### src/rtl/tcp_vlg_tx_scan.sv
// tcp_vlg_tx_scan -- retransmission / ACK scanner for the TCP TX path.
//
// Walks the packet-info RAM round-robin through its scan port. Each entry
// takes two cycles: S_RD drives the address, S_CHK evaluates the entry that
// the RAM returns one cycle later. Entries covered by the remote ACK are
// released (present cleared, free pulse). Entries whose timer expired are
// offered to the retransmitter and, once it accepts, rewritten with
// tries+1 and a fresh timestamp. An entry expiring with tries >= MAX_TRIES
// parks the scanner in a terminal failure state until reset.
//
// Ports
//   clk, rst   clock, asynchronous active-high reset
//   en         connection established; scanning enabled
//   ack_num    latest remote acknowledgement number
//   ptr        scan address to the packet-info RAM
//   pkt_r      entry read at ptr, valid one cycle after ptr
//   pkt_w      entry write data, qualified by upd
//   upd        write pkt_w at ptr this cycle (1-cycle pulse)
//   free       one entry released this cycle (1-cycle pulse)
//   rtx_req    retransmission request (level, held until rtx_ack)
//   rtx_pkt    entry to retransmit, stable while rtx_req
//   rtx_ack    retransmitter accepted rtx_pkt
//   conn_fail  sticky connection failure

package tcp_vlg_tx_scan_pkg;
    localparam int PKT_TIM_W = 16;

    typedef struct packed {
        logic                 present;
        logic [31:0]          start;
        logic [31:0]          stop;   // seq of the byte after the last byte
        logic [PKT_TIM_W-1:0] tim;
        logic [7:0]           tries;
    } tcp_pkt_t;
endpackage

module tcp_vlg_tx_scan
    import tcp_vlg_tx_scan_pkg::*;
#(
    parameter int D         = 4,
    parameter int RTO_TICKS = 1000,
    parameter int MAX_TRIES = 5,
    parameter int TIM_W     = PKT_TIM_W
) (
    input  logic         clk,
    input  logic         rst,
    input  logic         en,
    input  logic [31:0]  ack_num,
    output logic [D-1:0] ptr,
    input  tcp_pkt_t     pkt_r,
    output tcp_pkt_t     pkt_w,
    output logic         upd,
    output logic         free,
    output logic         rtx_req,
    output tcp_pkt_t     rtx_pkt,
    input  logic         rtx_ack,
    output logic         conn_fail
);

    localparam logic [TIM_W-1:0] RTO_T   = TIM_W'(RTO_TICKS);
    localparam logic [7:0]       TRIES_T = 8'(MAX_TRIES);

    typedef enum logic [1:0] {
        S_RD   = 2'd0,
        S_CHK  = 2'd1,
        S_RTX  = 2'd2,
        S_FAIL = 2'd3
    } state_t;

    state_t         r_state;
    state_t         w_state_nxt;
    logic [D-1:0]   r_ptr;
    logic [TIM_W-1:0] r_now;
    tcp_pkt_t       r_rtx_pkt;

    logic           w_ptr_inc;
    logic           w_rtx_load;
    logic [TIM_W-1:0] w_elapsed;
    logic           w_expired;
    logic [31:0]    w_ack_diff;
    logic           w_acked;
    logic           w_tries_max;

    // Both differences are modular, so timestamp and sequence wrap are
    // handled without special cases: an ACK covers the entry when it lies
    // in the half of sequence space at or ahead of stop.
    assign w_elapsed   = r_now - TIM_W'(pkt_r.tim);
    assign w_expired   = (w_elapsed >= RTO_T);
    assign w_ack_diff  = ack_num - pkt_r.stop;
    assign w_acked     = ~w_ack_diff[31];
    assign w_tries_max = (pkt_r.tries >= TRIES_T);

    always_ff @(posedge clk or posedge rst) begin
        if (rst) begin
            r_state   <= S_RD;
            r_ptr     <= '0;
            r_now     <= '0;
            r_rtx_pkt <= '0;
        end else begin
            r_state <= w_state_nxt;
            r_now   <= r_now + TIM_W'(1);
            if (w_ptr_inc) begin
                r_ptr <= r_ptr + D'(1);
            end
            if (w_rtx_load) begin
                r_rtx_pkt <= pkt_r;
            end
        end
    end

    always_comb begin
        w_state_nxt = r_state;
        w_ptr_inc   = 1'b0;
        w_rtx_load  = 1'b0;
        upd         = 1'b0;
        free        = 1'b0;
        pkt_w       = pkt_r;

        case (r_state)
            S_RD: begin
                if (en) begin
                    w_state_nxt = S_CHK;
                end
            end

            S_CHK: begin
                if (!pkt_r.present) begin
                    w_ptr_inc   = 1'b1;
                    w_state_nxt = S_RD;
                end else if (w_acked) begin
                    upd           = 1'b1;
                    free          = 1'b1;
                    pkt_w.present = 1'b0;
                    w_ptr_inc     = 1'b1;
                    w_state_nxt   = S_RD;
                end else if (w_expired && w_tries_max) begin
                    w_state_nxt = S_FAIL;
                end else if (w_expired) begin
                    w_rtx_load  = 1'b1;
                    w_state_nxt = S_RTX;
                end else begin
                    w_ptr_inc   = 1'b1;
                    w_state_nxt = S_RD;
                end
            end

            // ptr is held here so the write-back lands on the entry that
            // was handed out; the ACK is deliberately not re-evaluated.
            S_RTX: begin
                if (rtx_ack) begin
                    upd         = 1'b1;
                    pkt_w       = r_rtx_pkt;
                    pkt_w.tries = r_rtx_pkt.tries + 8'd1;
                    pkt_w.tim   = PKT_TIM_W'(r_now);
                    w_ptr_inc   = 1'b1;
                    w_state_nxt = S_RD;
                end
            end

            S_FAIL: begin
                w_state_nxt = S_FAIL;
            end

            default: begin
                w_state_nxt = S_RD;
            end
        endcase
    end

    assign ptr       = r_ptr;
    assign rtx_pkt   = r_rtx_pkt;
    assign rtx_req   = (r_state == S_RTX);
    assign conn_fail = (r_state == S_FAIL);

endmodule

### config.mk
export PLATFORM = ihp-sg13g2
export DESIGN_NAME = tcp_vlg_tx_scan
export DESIGN_NICKNAME = d
export VERILOG_FILES = /design/src/rtl/tcp_vlg_tx_scan.sv
export SDC_FILE = /design/constraint.sdc
export NUM_CORES = 1
export LEC_CHECK = 0
export ABC_AREA = 1
export BUFFER_PORTS_ARGS = -buffer_cell sg13g2_buf_2
export CAP_MARGIN = 10
export CELL_PAD_IN_SITES_DETAIL_PLACEMENT = 1
export CELL_PAD_IN_SITES_GLOBAL_PLACEMENT = 1
export CORE_UTILIZATION = 40
export CTS_CLUSTER_SIZE = 5
export DETAILED_ROUTE_END_ITERATION = 6
export PLACE_DENSITY_LB_ADDON = 0.1
export SYNTH_ARGS = -nofsm -noshare
export SYNTH_HDL_FRONTEND = slang
export SYNTH_SLANG_ARGS = --single-unit
### constraint.sdc
create_clock -name clk -period 7.09 [get_ports clk]
set_input_delay 1.0635 -clock clk [delete_from_list [all_inputs] [get_ports clk]]
set_output_delay 1.0635 -clock clk [all_outputs]
set_load 0.01 [all_outputs]
### Yosys cells after proc, flatten, opt, wreduce, memory -nomap -nowiden

Index checks and enable logic that the tools add are counted.

| storage, ports and cells | value |
|---|---|
| bits of input ports | 125 |
| memories | 0 |
| ROM bits | 0 |
| bits in latches | 0 |
| logic and storage cells | 50 |
| bits in writable memories | 0 |
| output and inout bits | 186 |
| register bits | 111 |

| operators by class | value |
|---|---|
| $add $sub $neg | 5 |
| divide/modulo/power cells | 0 |
| equal/unequal tests | 5 |
| reductions and logical operators | 3 |
| order comparisons | 2 |
| bitwise logic cells | 0 |
| muxes and demuxes | 27 |
| shift operators | 0 |
| $mul | 0 |

Operator list:

| operator | count |
|---|---|
| $mux 89 | 1 |
| $mux 88 | 1 |
| $sub 32x32->32 | 1 |
| $add 16x1->16 const B | 1 |
| $ge 16x10->1 const B | 1 |
| $sub 16x16->16 | 1 |
| $mux 1 | 15 |
| $mux 2 | 6 |
| $add 8x1->8 const B | 1 |
| $ge 8x3->1 const B | 1 |
| $pmux 2 s4 | 1 |
| $pmux 1 s2 | 3 |
| $add 4x1->4 const B | 1 |
| $eq 2x2->1 const B | 2 |
| $eq 2x1->1 const B | 1 |
| $logic_not 2->1 | 1 |
| $ne 2x1->1 const B | 1 |
| $ne 2x2->1 const B | 1 |
| $reduce_and 2->1 | 1 |
| $logic_and 1x1->1 | 1 |

### Longest topological paths before layout

Gate-level depths: netlist (run 1).

| logic depth | value |
|---|---|
| depth after elaboration | 7 |
| depth in mapped cells | 28 |
| mapped depth without buffers | 27 |

### Worst setup path after synthesis (run 1)

Ideal clock, no wire load.

| timing path | value |
|---|---|
| kind | input to output |
| from | in pkt_r[46] (netlist name) |
| to | out upd |
| data arrival time | 2.222 ns |
| path slack | 3.805 ns |
| cell stages on the path | 15 |
| path buffers | 0 |
| data required time | 6.026 ns |
| path through | inv_1 nor2_1 a21oi_1 nor2b_1 inv_1 nor3_2 nand4_1 nor4_1 nand2_1 nand2_1 nand2_1 nand2_1 xor2_1 and3_1 nand2b_1 |

| on the way | value |
|---|---|
| word-level cells in the longest chain between the ends | 4 |

RTL lines:

| item | RTL line | source |
|---|---|---|
| start, declared | 50 | `input tcp_pkt_t pkt_r,` |
| $sub 32x32->32 | 89 | `assign w_ack_diff = ack_num - pkt_r.stop;` |
| $mux 1 | 130 | `end else if (w_acked) begin` |
| $mux 1 | 127 | `if (!pkt_r.present) begin` |
| $pmux 1 s2 | 119 | `case (r_state)` |
| end, declared | 52 | `output logic upd,` |

No other way between the ends.

==> results.yml, run 1 <==
drt:
  drc: 0
  viasPerCell: 5.34
  top_layer: "Metal4"
  dr.pass1.iters: 4
  ant_nets: 0
  wl_metal2_mm: 17.6
  wl_per_cell_um: 26.0
  metal4WireLength_um: 593
  drt_iter0_drc: 307
  dr_wl_metal3_mm: 16.0
  vias: 7017
  wirelength_mm: 34.2
timing:
  drv_fanout: 1
  fmax_ghz: 0.267
  final.period_utilization_pct: 52.9
  worst_slew_pin_slew_ns: 0.288
  max_slew_margin_pct: 88.5
  fin_worst_skew_ns: 0.0108
  finalSetupViolCount: 0
  rsz0062_at_grt: "false"
  layout_min_cycle_time_ns: 3.75
  setup_tns_ns: 0
  hold_violations: 0
  final_max_slew_viol_count: 0
  fin_ws_ns: 3.34
synth:
  synthTopCellsByArea: "dfrbpq_1 43%, nand2_1 11%, o21ai_1 9.1%, inv_1 7.6%, nor2_1 5.9%"
  syn-num-nets: 1081
  ys.warnings.count: 1
  ys_types: 29
  synth_comb_area_leader: "simple AND/OR/NAND/NOR gates"
  ys_ff_latch: 111
  syn_area_um2: 12500
  yosys.area_share.simple_pct: 23.6
  muxShareOfSynthArea_pct: 0.145
  synth_xor_area_share_pct: 3.71
  yosys.area.top_type_share_pct: 43.4
  synth_cells: 956
  yosysTopAreaCell: "dfrbpq_1"
  synth_ff_type: "dfrbpq_1"
  synth-seq-area-share_pct: 43.4
  syn_avg_cell_area_um2: 13.1
  synth_compound_area_share_pct: 15.7
worst_setup_path:
  r2r_slack_ns: 4.31
  r2r-end: "rtx_pkt[45]"
  path_cells: "buf_2 -> nand2_1 -> nor2_1 -> buf_1 -> buf_1 -> buf_1 -> buf_1 -> buf_1 -> buf_1 -> nor2_1 -> a21oi_1 -> buf_2"
  start_kind: "primary input"
  critPathSlowestCell: "nor2_1"
  critPathKind: "in -> out"
  slowest_delay_ns: 0.23
  worstPathRequired_ns: 6.03
  worstPathArrival_ns: 2.68
  crit_top_cell: "buf_1"
  timing.rr.start: "r_now[1]"
  rr_worst_depth: 26
  crit_fanout: 8
  cp-end-kind: "output pin"
clock_network:
  cts_buffers: 17
  clk_pin_slew_ns: 0.03
  post_cts_resized: 0
  h-tree-depth: 4
  insertion_delay_ns: 0.31
  clockRootBuffer: "buf_8"
  clock-sinks: 111
  cts_buffer_depth: 2
  cts_tree: "built"
  postCtsSetupBuffers: 0
  ctsHoldBuffers: 0
floorplanning:
  rows: 46
  ios: 311
  initial_utilization_pct: 40.8
  die_w_um: 212
  fp.coreArea_um2: 30700
  die_area_um2: 44900
  die_y_um: 212
  num_tap_cells: 0
cells_and_area:
  n_antenna_cell: 0
  layout.nets: 1441
  fillCellCount: 2332
  drive_gt1_share_pct: 26.5
  areaGrowthSynthToFinish_pct: 27.2
status:
  status: "complete, but fails checks"
  violations: "fanout limit"
worst_hold_path:
  hp-class: "reg -> reg"
  min_to: "r_now[8]"
  min_path_cells: 1
  hold_start: "r_now[8]"
placed_design:
  gp_congestion: 0.611
  place_ws_ns: 3.32
  dpl.hpwl_mm: 29.5
  port_buffers: 310
global_routing:
  antenna_found_initial: 0
  first_global_vias: 7465
  grt.overflow.total: 0
  grt_use_total_pct: 9.93
  grt_max_degree: 17
  grt_pass1_wl_mm: 50.5
power:
  p_leak_nw: 869
  finalPower_mw: 2.04
  vdd_drop_max_mv: 4.39
  p_per_area_nw_per_um2: 128
flow_run:
  maxCapViolCount: 0
==> synthesized netlist by cell type, types with 9 or more instances <==
library cell / count
inv_1: 176
nand2b_1: 12
buf_1: 23
nor2b_1: 10
nand3_1: 25
nand2_2: 13
a22oi_1: 21
buf_16: 9
nor2_1: 102
xnor2_1: 25
o21ai_1: 126
a21oi_1: 66
dfrbpq_1: 111
nand2_1: 193
==> sequential cells by signal, summed over array words and instances (netlist names) <==
| name | count |
|---|---|
| r_now | 16 |
| r_state | 2 |
| rtx_pkt | 89 |
| ptr | 4 |
==> area by class of cell <==
cell class / count / area (um2) / share of cell area [%]
Clock buffer: 17 / 749 / 4.70
Clock inverter: 1 / 5.44 / 0.0342
Inverter: 179 / 991 / 6.22
Multi-Input combinational cell: 624 / 5410 / 34.0
Sequential cell: 111 / 5440 / 34.1
Timing Repair Buffer: 383 / 3340 / 21.0
==> worst max path at each step <==
stage               slack [ns]  cells past startpoint          end        from
floorplan                 3.80                     15          upd   pkt_r[46]
global placement          3.37                     31  rtx_pkt[45]  ack_num[2]
detailed placement        3.32                     23  rtx_pkt[45]   pkt_r[46]
CTS                       3.33                     12    pkt_w[76]     rtx_ack
global route              3.09                     12    pkt_w[76]     rtx_ack
finish                    3.34                     12    pkt_w[76]     rtx_ack
==> metrics by stage <==
stage | cells | util, % | area [um2] | hold WS [ns]
6_report | 1315 | 51.9 | 15900 | 0.281
5_1_grt | 1315 | 51.9 | 15900 | 0.299
4_1_cts | 1315 | 51.9 | 15900 | 0.285
3_5_place_dp | 1297 | 49.4 | 15200 | 0.274
3_3_place_gp | 1297 | 49.4 | 15200 | 0.270
2_1_floorplan | 956 | - | 12500 | 0.260
==> cells in the final DEF (no fill, tap or decap) <==
| cell type | Yosys | layout |
|---|---|---|
| buf_2 | 8 | 310 |
| nand2_1 | 193 | 193 |
| inv_1 | 176 | 177 |
| o21ai_1 | 126 | 126 |
| dfrbpq_1 | 111 | 111 |
| nor2_1 | 102 | 102 |
| buf_1 | 23 | 73 |
| a21oi_1 | 66 | 66 |
| xnor2_1 | 25 | 25 |
| nand3_1 | 25 | 25 |
| a22oi_1 | 21 | 21 |
| buf_16 | 9 | 16 |
| nand2_2 | 13 | 13 |
| nand2b_1 | 12 | 12 |
| nor2b_1 | 10 | 10 |
| nor3_1 | 8 | 8 |
| xor2_1 | 7 | 7 |
| nor4_1 | 5 | 5 |
| inv_4 | 3 | 3 |
| nor2_2 | 2 | 2 |
| nor3_2 | 2 | 2 |
| nand4_1 | 2 | 2 |
| and2_1 | 1 | 1 |
| nand3b_1 | 1 | 1 |
| nor2b_2 | 1 | 1 |
| mux2_1 | 1 | 1 |
| and3_1 | 1 | 1 |
| buf_8 | 1 | 1 |
==> layer usage <==
metal | vias up | GRT usage [%]
Metal3 | 62 | 16.7
Metal4 | 0 | 0.0984
Metal1 | 3785 | -
Metal5 | - | 0
Metal2 | 3170 | 23.6
==> power by group <==
group | switching [mW] | internal (mW)
registers | 0.0530 | 0.951
clock network | 0.177 | 0.339
logic | 0.299 | 0.219
==> kinds of logic after synthesis <==
logic type / after synthesis
and+or+nand+nor: 378
buffers and inverters: 221
AOI/OAI and AO/OA: 213
DFF: 111
xor gates and xnor gates: 32
muxes: 1
==> critical path: cells and delay by family <==
family	cells	cell delay (ns)
buffers and inverters	8	1.19
AO/OA/AOI/OAI	1	0.07
AND/OR/NAND/NOR	3	0.36
Power figures use the tool's default switching activity.
==> run 2: changes to the inputs <==
--- a/config.mk
+++ b/config.mk
@@ -10,7 +10,7 @@
 export CAP_MARGIN = 10
 export CELL_PAD_IN_SITES_DETAIL_PLACEMENT = 1
 export CELL_PAD_IN_SITES_GLOBAL_PLACEMENT = 1
-export CORE_UTILIZATION = 40
+export CORE_UTILIZATION = 34
 export CTS_CLUSTER_SIZE = 5
 export DETAILED_ROUTE_END_ITERATION = 6
 export PLACE_DENSITY_LB_ADDON = 0.1
==> constraint.sdc (replaced) <==
create_clock -name clk -period 3 [get_ports clk]
set_input_delay 0.45 -clock clk [delete_from_list [all_inputs] [get_ports clk]]
set_output_delay 0.45 -clock clk [all_outputs]
set_load 0.01 [all_outputs]
==> results.yml, run 2 (same netlist as run 1, synthesis figures left out) <==
status:
  status: "complete, but fails checks"
  violations: "fanout limit"
power:
  p_leak_nw: 1210
  switching_power_mw: 1.26
  p_sw_share_pct: 26.0
  finalPower_mw: 4.83
  vdd_drop_max_mv: 6.06
  combPwrFrac_pct: 25.6
  clockPowerShare_pct: 25.3
  p_per_area_nw_per_um2: 300
  intPower_mw: 3.57
  pwr-share-seq_pct: 49.1
timing:
  final.period_utilization_pct: 80.7
  rsz0062_at_grt: "false"
  layout_min_cycle_time_ns: 2.42
  max_slew_margin_pct: 87.6
  drv_fanout: 1
  finalSetupViolCount: 0
  setup_tns_ns: 0
  worst_slew_pin_slew_ns: 0.311
  fmax_ghz: 0.413
  hold_violations: 0
  final_max_slew_viol_count: 0
  fin_worst_skew_ns: 0.00820
  fin_hold_ws_ns: 0.280
clock_network:
  ctsHoldBuffers: 0
  insertion_delay_ns: 0.30
  clock-sinks: 111
  postCtsSetupBuffers: 0
  cts_tree: "built"
  post_cts_resized: 0
  h-tree-depth: 4
  cts_buffer_depth: 2
  cts_buffers: 17
  clk_pin_slew_ns: 0.03
  clockRootBuffer: "buf_8"
cells_and_area:
  largest_reg_flops: 89
  drive_gt1_share_pct: 27.1
  areaGrowthSynthToFinish_pct: 28.5
  final_common_cell: "buf_2"
  layout.nets: 1456
  ff_latch_area_um2: 5440
  multi_input_area_um2: 5410
  fillCellCount: 2759
  n_antenna_cell: 0
  layout.cells.non_filler: 1330
  final_cell_mix: "321 x buf_2, 193 x nand2_1, 177 x inv_1"
placed_design:
  gp_congestion: 0.604
  dpl.hpwl_mm: 30.4
  placed_cells: 1312
  port_buffers: 310
worst_setup_path:
  cp-end-kind: "output pin"
  start_kind: "primary input"
  timing.rr.start: "r_now[1]"
  worstPathArrival_ns: 1.97
  r2r-end: "rtx_pkt[79]"
  critPathKind: "in -> out"
  crit_fanout: 2
  critPathCapture: "pkt_w[88]"
  worstSetupStartpoint: "ack_num[0]"
  worstPathRequired_ns: 2.55
  r2r_slack_ns: 0.64
  rr_worst_depth: 24
worst_hold_path:
  hp-class: "reg -> reg"
drt:
  dr.pass1.iters: 4
  wirelength_mm: 35.3
  ant_nets: 0
  drt_iter0_drc: 274
  vias: 7029
  wl_per_cell_um: 26.6
  viasPerCell: 5.28
  drc: 0
floorplanning:
  initial_utilization_pct: 34.6
  die_w_um: 227
  rows: 50
  ios: 311
  fp.coreArea_um2: 36200
  die_area_um2: 51500
  die_y_um: 227
  num_tap_cells: 0
global_routing:
  grt_max_degree: 17
  grt_pass1_wl_mm: 53.4
  grt.overflow.total: 0
  first_global_vias: 7740
  grt_use_total_pct: 9.07
  antenna_found_initial: 0
flow_run:
  maxCapViolCount: 0
## run 2: changes by cell type in the layout (fill, tap and decap cells not counted)
cell   previous run  this run
buf_8             1         3
buf_1            73        75
buf_2           310       321
## run 2: worst min-delay path by stage
stage               startpoint          end  cells after the start
floorplan            r_now[13]    r_now[13]                      1
global placement      r_now[8]     r_now[8]                      1
detailed placement    r_now[8]     r_now[8]                      1
CTS                  r_now[13]    r_now[13]                      1
global route         pkt_r[46]  rtx_pkt[46]                      3
finish               r_now[13]    r_now[13]                      1
## run 2: metrics by stage
| step | setup slack (ns) | area (um2) | util [%] |
|---|---|---|---|
| after CTS | 0.526 | 16100 | 44.5 |
| after detailed placement | 0.276 | 15300 | 42.4 |
| final | 0.580 | 16100 | 44.5 |
| after global placement | 0.383 | 15300 | 42.4 |
| after floorplan | 0.437 | 12500 | - |
| after global routing | 0.292 | 16100 | 44.5 |
## run 2: power groups by stage
stage	Clock [mW]	Sequential, mW	Combinational [mW]
2_1_floorplan	0	2.42	0.557
3_3_place_gp	0	2.39	1.24
3_5_place_dp	0	2.39	1.25
4_1_cts	1.25	2.37	1.26
5_1_grt	1.30	2.40	1.38
6_report	1.22	2.37	1.24
## run 2: worst max-delay path, stage by stage
cell and delay (ns):
buf_2 0.06, inv_1 0.03, nand2_1 0.06, nand2_1 0.06, nand2_1 0.06, nand2_1 0.04
nand2_1 0.05, nand2_1 0.04, nand2_1 0.05, nand2_1 0.04, nand2_1 0.05, nand2_1 0.04
nand2_1 0.05, nand2_1 0.04, nand2_1 0.05, nand2_1 0.04, nand2_1 0.05, nand2_1 0.05
nand2_1 0.05, nand2_1 0.04, nand2_1 0.08, xor2_1 0.13, nor2b_1 0.11, nand2_1 0.08
nand2_1 0.08, buf_2 0.10
## run 2: cell type report
type / instances / share of cell area [%]
clock buffer: 17 / 4.65
multi-input combinational: 624 / 33.6
clock inverter: 1 / 0.0338
sequential: 111 / 33.8
inverter: 179 / 6.15
timing repair buffer: 398 / 21.8
## run 2: layer usage
layer | up-vias | global-route usage [%] | routed length (um)
Metal4 | 0 | 0 | 392
Metal1 | 3821 | - | -
Metal5 | - | 0 | 0
Metal3 | 57 | 15.4 | 16800
Metal2 | 3151 | 21.4 | 18200
==> run 3: changes to the inputs <==
==> constraint.sdc (replaced) <==
create_clock -name clk -period 2.05 [get_ports clk]
set_input_delay 0.3075 -clock clk [delete_from_list [all_inputs] [get_ports clk]]
set_output_delay 0.3075 -clock clk [all_outputs]
set_load 0.01 [all_outputs]
==> results.yml, run 3 (same netlist as run 1, synthesis figures left out) <==
timing:
  max_slew_margin_pct: 88.9
  finalSetupViolCount: 79
  layout_min_cycle_time_ns: 2.20
  fmax_ghz: 0.455
  fin_worst_skew_ns: 0.00436
  final.period_utilization_pct: 107
  worst_slew_pin_slew_ns: 0.278
  drv_fanout: 1
  fin_ws_ns: -0.148
  hold_violations: 0
  final_max_slew_viol_count: 0
  rsz0062_at_grt: "true"
cells_and_area:
  layout.cells.non_filler: 1464
  final_cell_mix: "325 x buf_2, 172 x inv_1, 154 x buf_1"
  areaGrowthSynthToFinish_pct: 50.1
  final_util_pct: 51.9
  final_common_cell: "buf_2"
  layout.nets: 1590
  largest_reg_flops: 89
  fillCellCount: 2617
  final_area_um2: 18800
  drive_gt1_share_pct: 35.7
  n_antenna_cell: 0
floorplanning:
  initial_utilization_pct: 34.6
  ios: 311
  die_y_um: 227
  die_w_um: 227
  die_area_um2: 51500
  fp.coreArea_um2: 36200
  num_tap_cells: 0
  rows: 50
power:
  p_per_area_nw_per_um2: 387
  finalPower_mw: 7.27
  p_leak_nw: 1080
  vdd_drop_max_mv: 18.1
status:
  violations: "fanout limit, setup timing"
  status: "complete, but fails checks"
flow_run:
  maxCapViolCount: 0
drt:
  dr_wl_metal3_mm: 17.5
  drt_iter0_drc: 245
  dr.pass1.iters: 4
  drc: 0
  wirelength_mm: 38.1
  viasPerCell: 5.18
  wl_metal2_mm: 20.2
  metal4WireLength_um: 332
  vias: 7583
  wl_per_cell_um: 26.0
  ant_nets: 0
global_routing:
  antenna_found_initial: 0
  first_global_vias: 8114
  grt_pass1_wl_mm: 56.0
  grt_use_total_pct: 9.51
  grt_max_degree: 17
  grt.overflow.total: 0
worst_hold_path:
  hp-class: "in -> reg"
clock_network:
  h-tree-depth: 4
  clock-sinks: 111
  cts_buffers: 17
  insertion_delay_ns: 0.30
  cts_tree: "built"
  clockRootBuffer: "buf_8"
  cts_buffer_depth: 2
  clk_pin_slew_ns: 0.03
worst_setup_path:
  crit_fanout: 3
  critPathKind: "in -> out"
  worstPathArrival_ns: 1.89
  start_kind: "primary input"
  worstPathRequired_ns: 1.74
  cp-end-kind: "output pin"
placed_design:
  port_buffers: 310
  place_area_um2: 16500
  placed_cells: 1404
  gp_congestion: 0.581
  place_ws_ns: -0.356
  dpl.hpwl_mm: 31.2
-- run 3: cell count changes in the layout (fill, tap and decap cells not counted), moves of 13 or more --
cell	before	now
nor2_2	2	15
buf_8	3	28
nand2_2	13	90
nand2_1	193	116
buf_16	16	39
buf_1	75	154
nor2_1	102	89
-- run 3: critical path, cell delays in order --
cell and delay, ns:
buf_16 0.05, inv_8 0.02, a22oi_1 0.10, inv_1 0.07, nor2b_2 0.08, inv_2 0.05
nor3_2 0.08, nand4_1 0.16, buf_1 0.11, nor4_2 0.11, nand2_2 0.08, nand2_2 0.04
nand2_2 0.05, nand2_2 0.04, xor2_1 0.14, buf_1 0.10, and3_1 0.13, nand2b_1 0.08
buf_2 0.09
-- run 3: area by class of cell --
class | count | area, um2 | share of cell area, %
Timing Repair Buffer | 532 | 5790 | 30.8
Inverter | 179 | 1020 | 5.43
Clock buffer | 17 | 749 | 3.98
Multi-Input combinational cell | 624 | 5800 | 30.8
Clock inverter | 1 | 5.44 | 0.0289
Sequential cell | 111 | 5440 | 28.9
-- run 3: where the power goes --
group | internal (mW) | switching (mW)
sequential | 3.29 | 0.185
clock | 1.17 | 0.632
combinational | 0.882 | 1.11
total | 5.34 | 1.93
-- run 3: worst paths after layout --
kind	from	endpoint	slack (ns)	depth (start not counted)
max reg2reg	r_now[2]	rtx_pkt[41]	-0.09	25
max	pkt_r[45]	upd	-0.15	19
min reg2reg	r_now[8]	r_now[8]	0.28	1
min	pkt_r[71]	rtx_pkt[71]	0.17	3
max in group asynchronous	rst	rtx_pkt[68]	1.17	5
min in group asynchronous	rst	rtx_pkt[79]	0.26	2
-- run 3: layer usage --
layer   global-route usage, %  vias up  part of all wire (%)
Metal5                      0        -                     0
Metal4                      0        0                  0.87
Metal3                   16.0       60                    46
Metal2                   22.6     3423                    53
Metal1                      -     4100                     -
-- run 3: through the flow --
| stage | setup TNS (ns) | hold WS (ns) |
|---|---|---|
| 5_1_grt | -23.71 | 0.139 |
| 3_3_place_gp | -19.42 | 0.275 |
| 2_1_floorplan | 0 | 0.260 |
| 6_report | -4.75 | 0.170 |
| 3_5_place_dp | -25.42 | 0.274 |
| 4_1_cts | -1.72 | 0.140 |
-- run 3: what timing repair did --
item	4_1_cts	5_1_grt
pin swaps	13	25
gates resized for setup	73	107
hold buffers	0	0
setup buffers	38	17
endpoints found under the setup margin	73	104
endpoints found under the hold margin	0	0
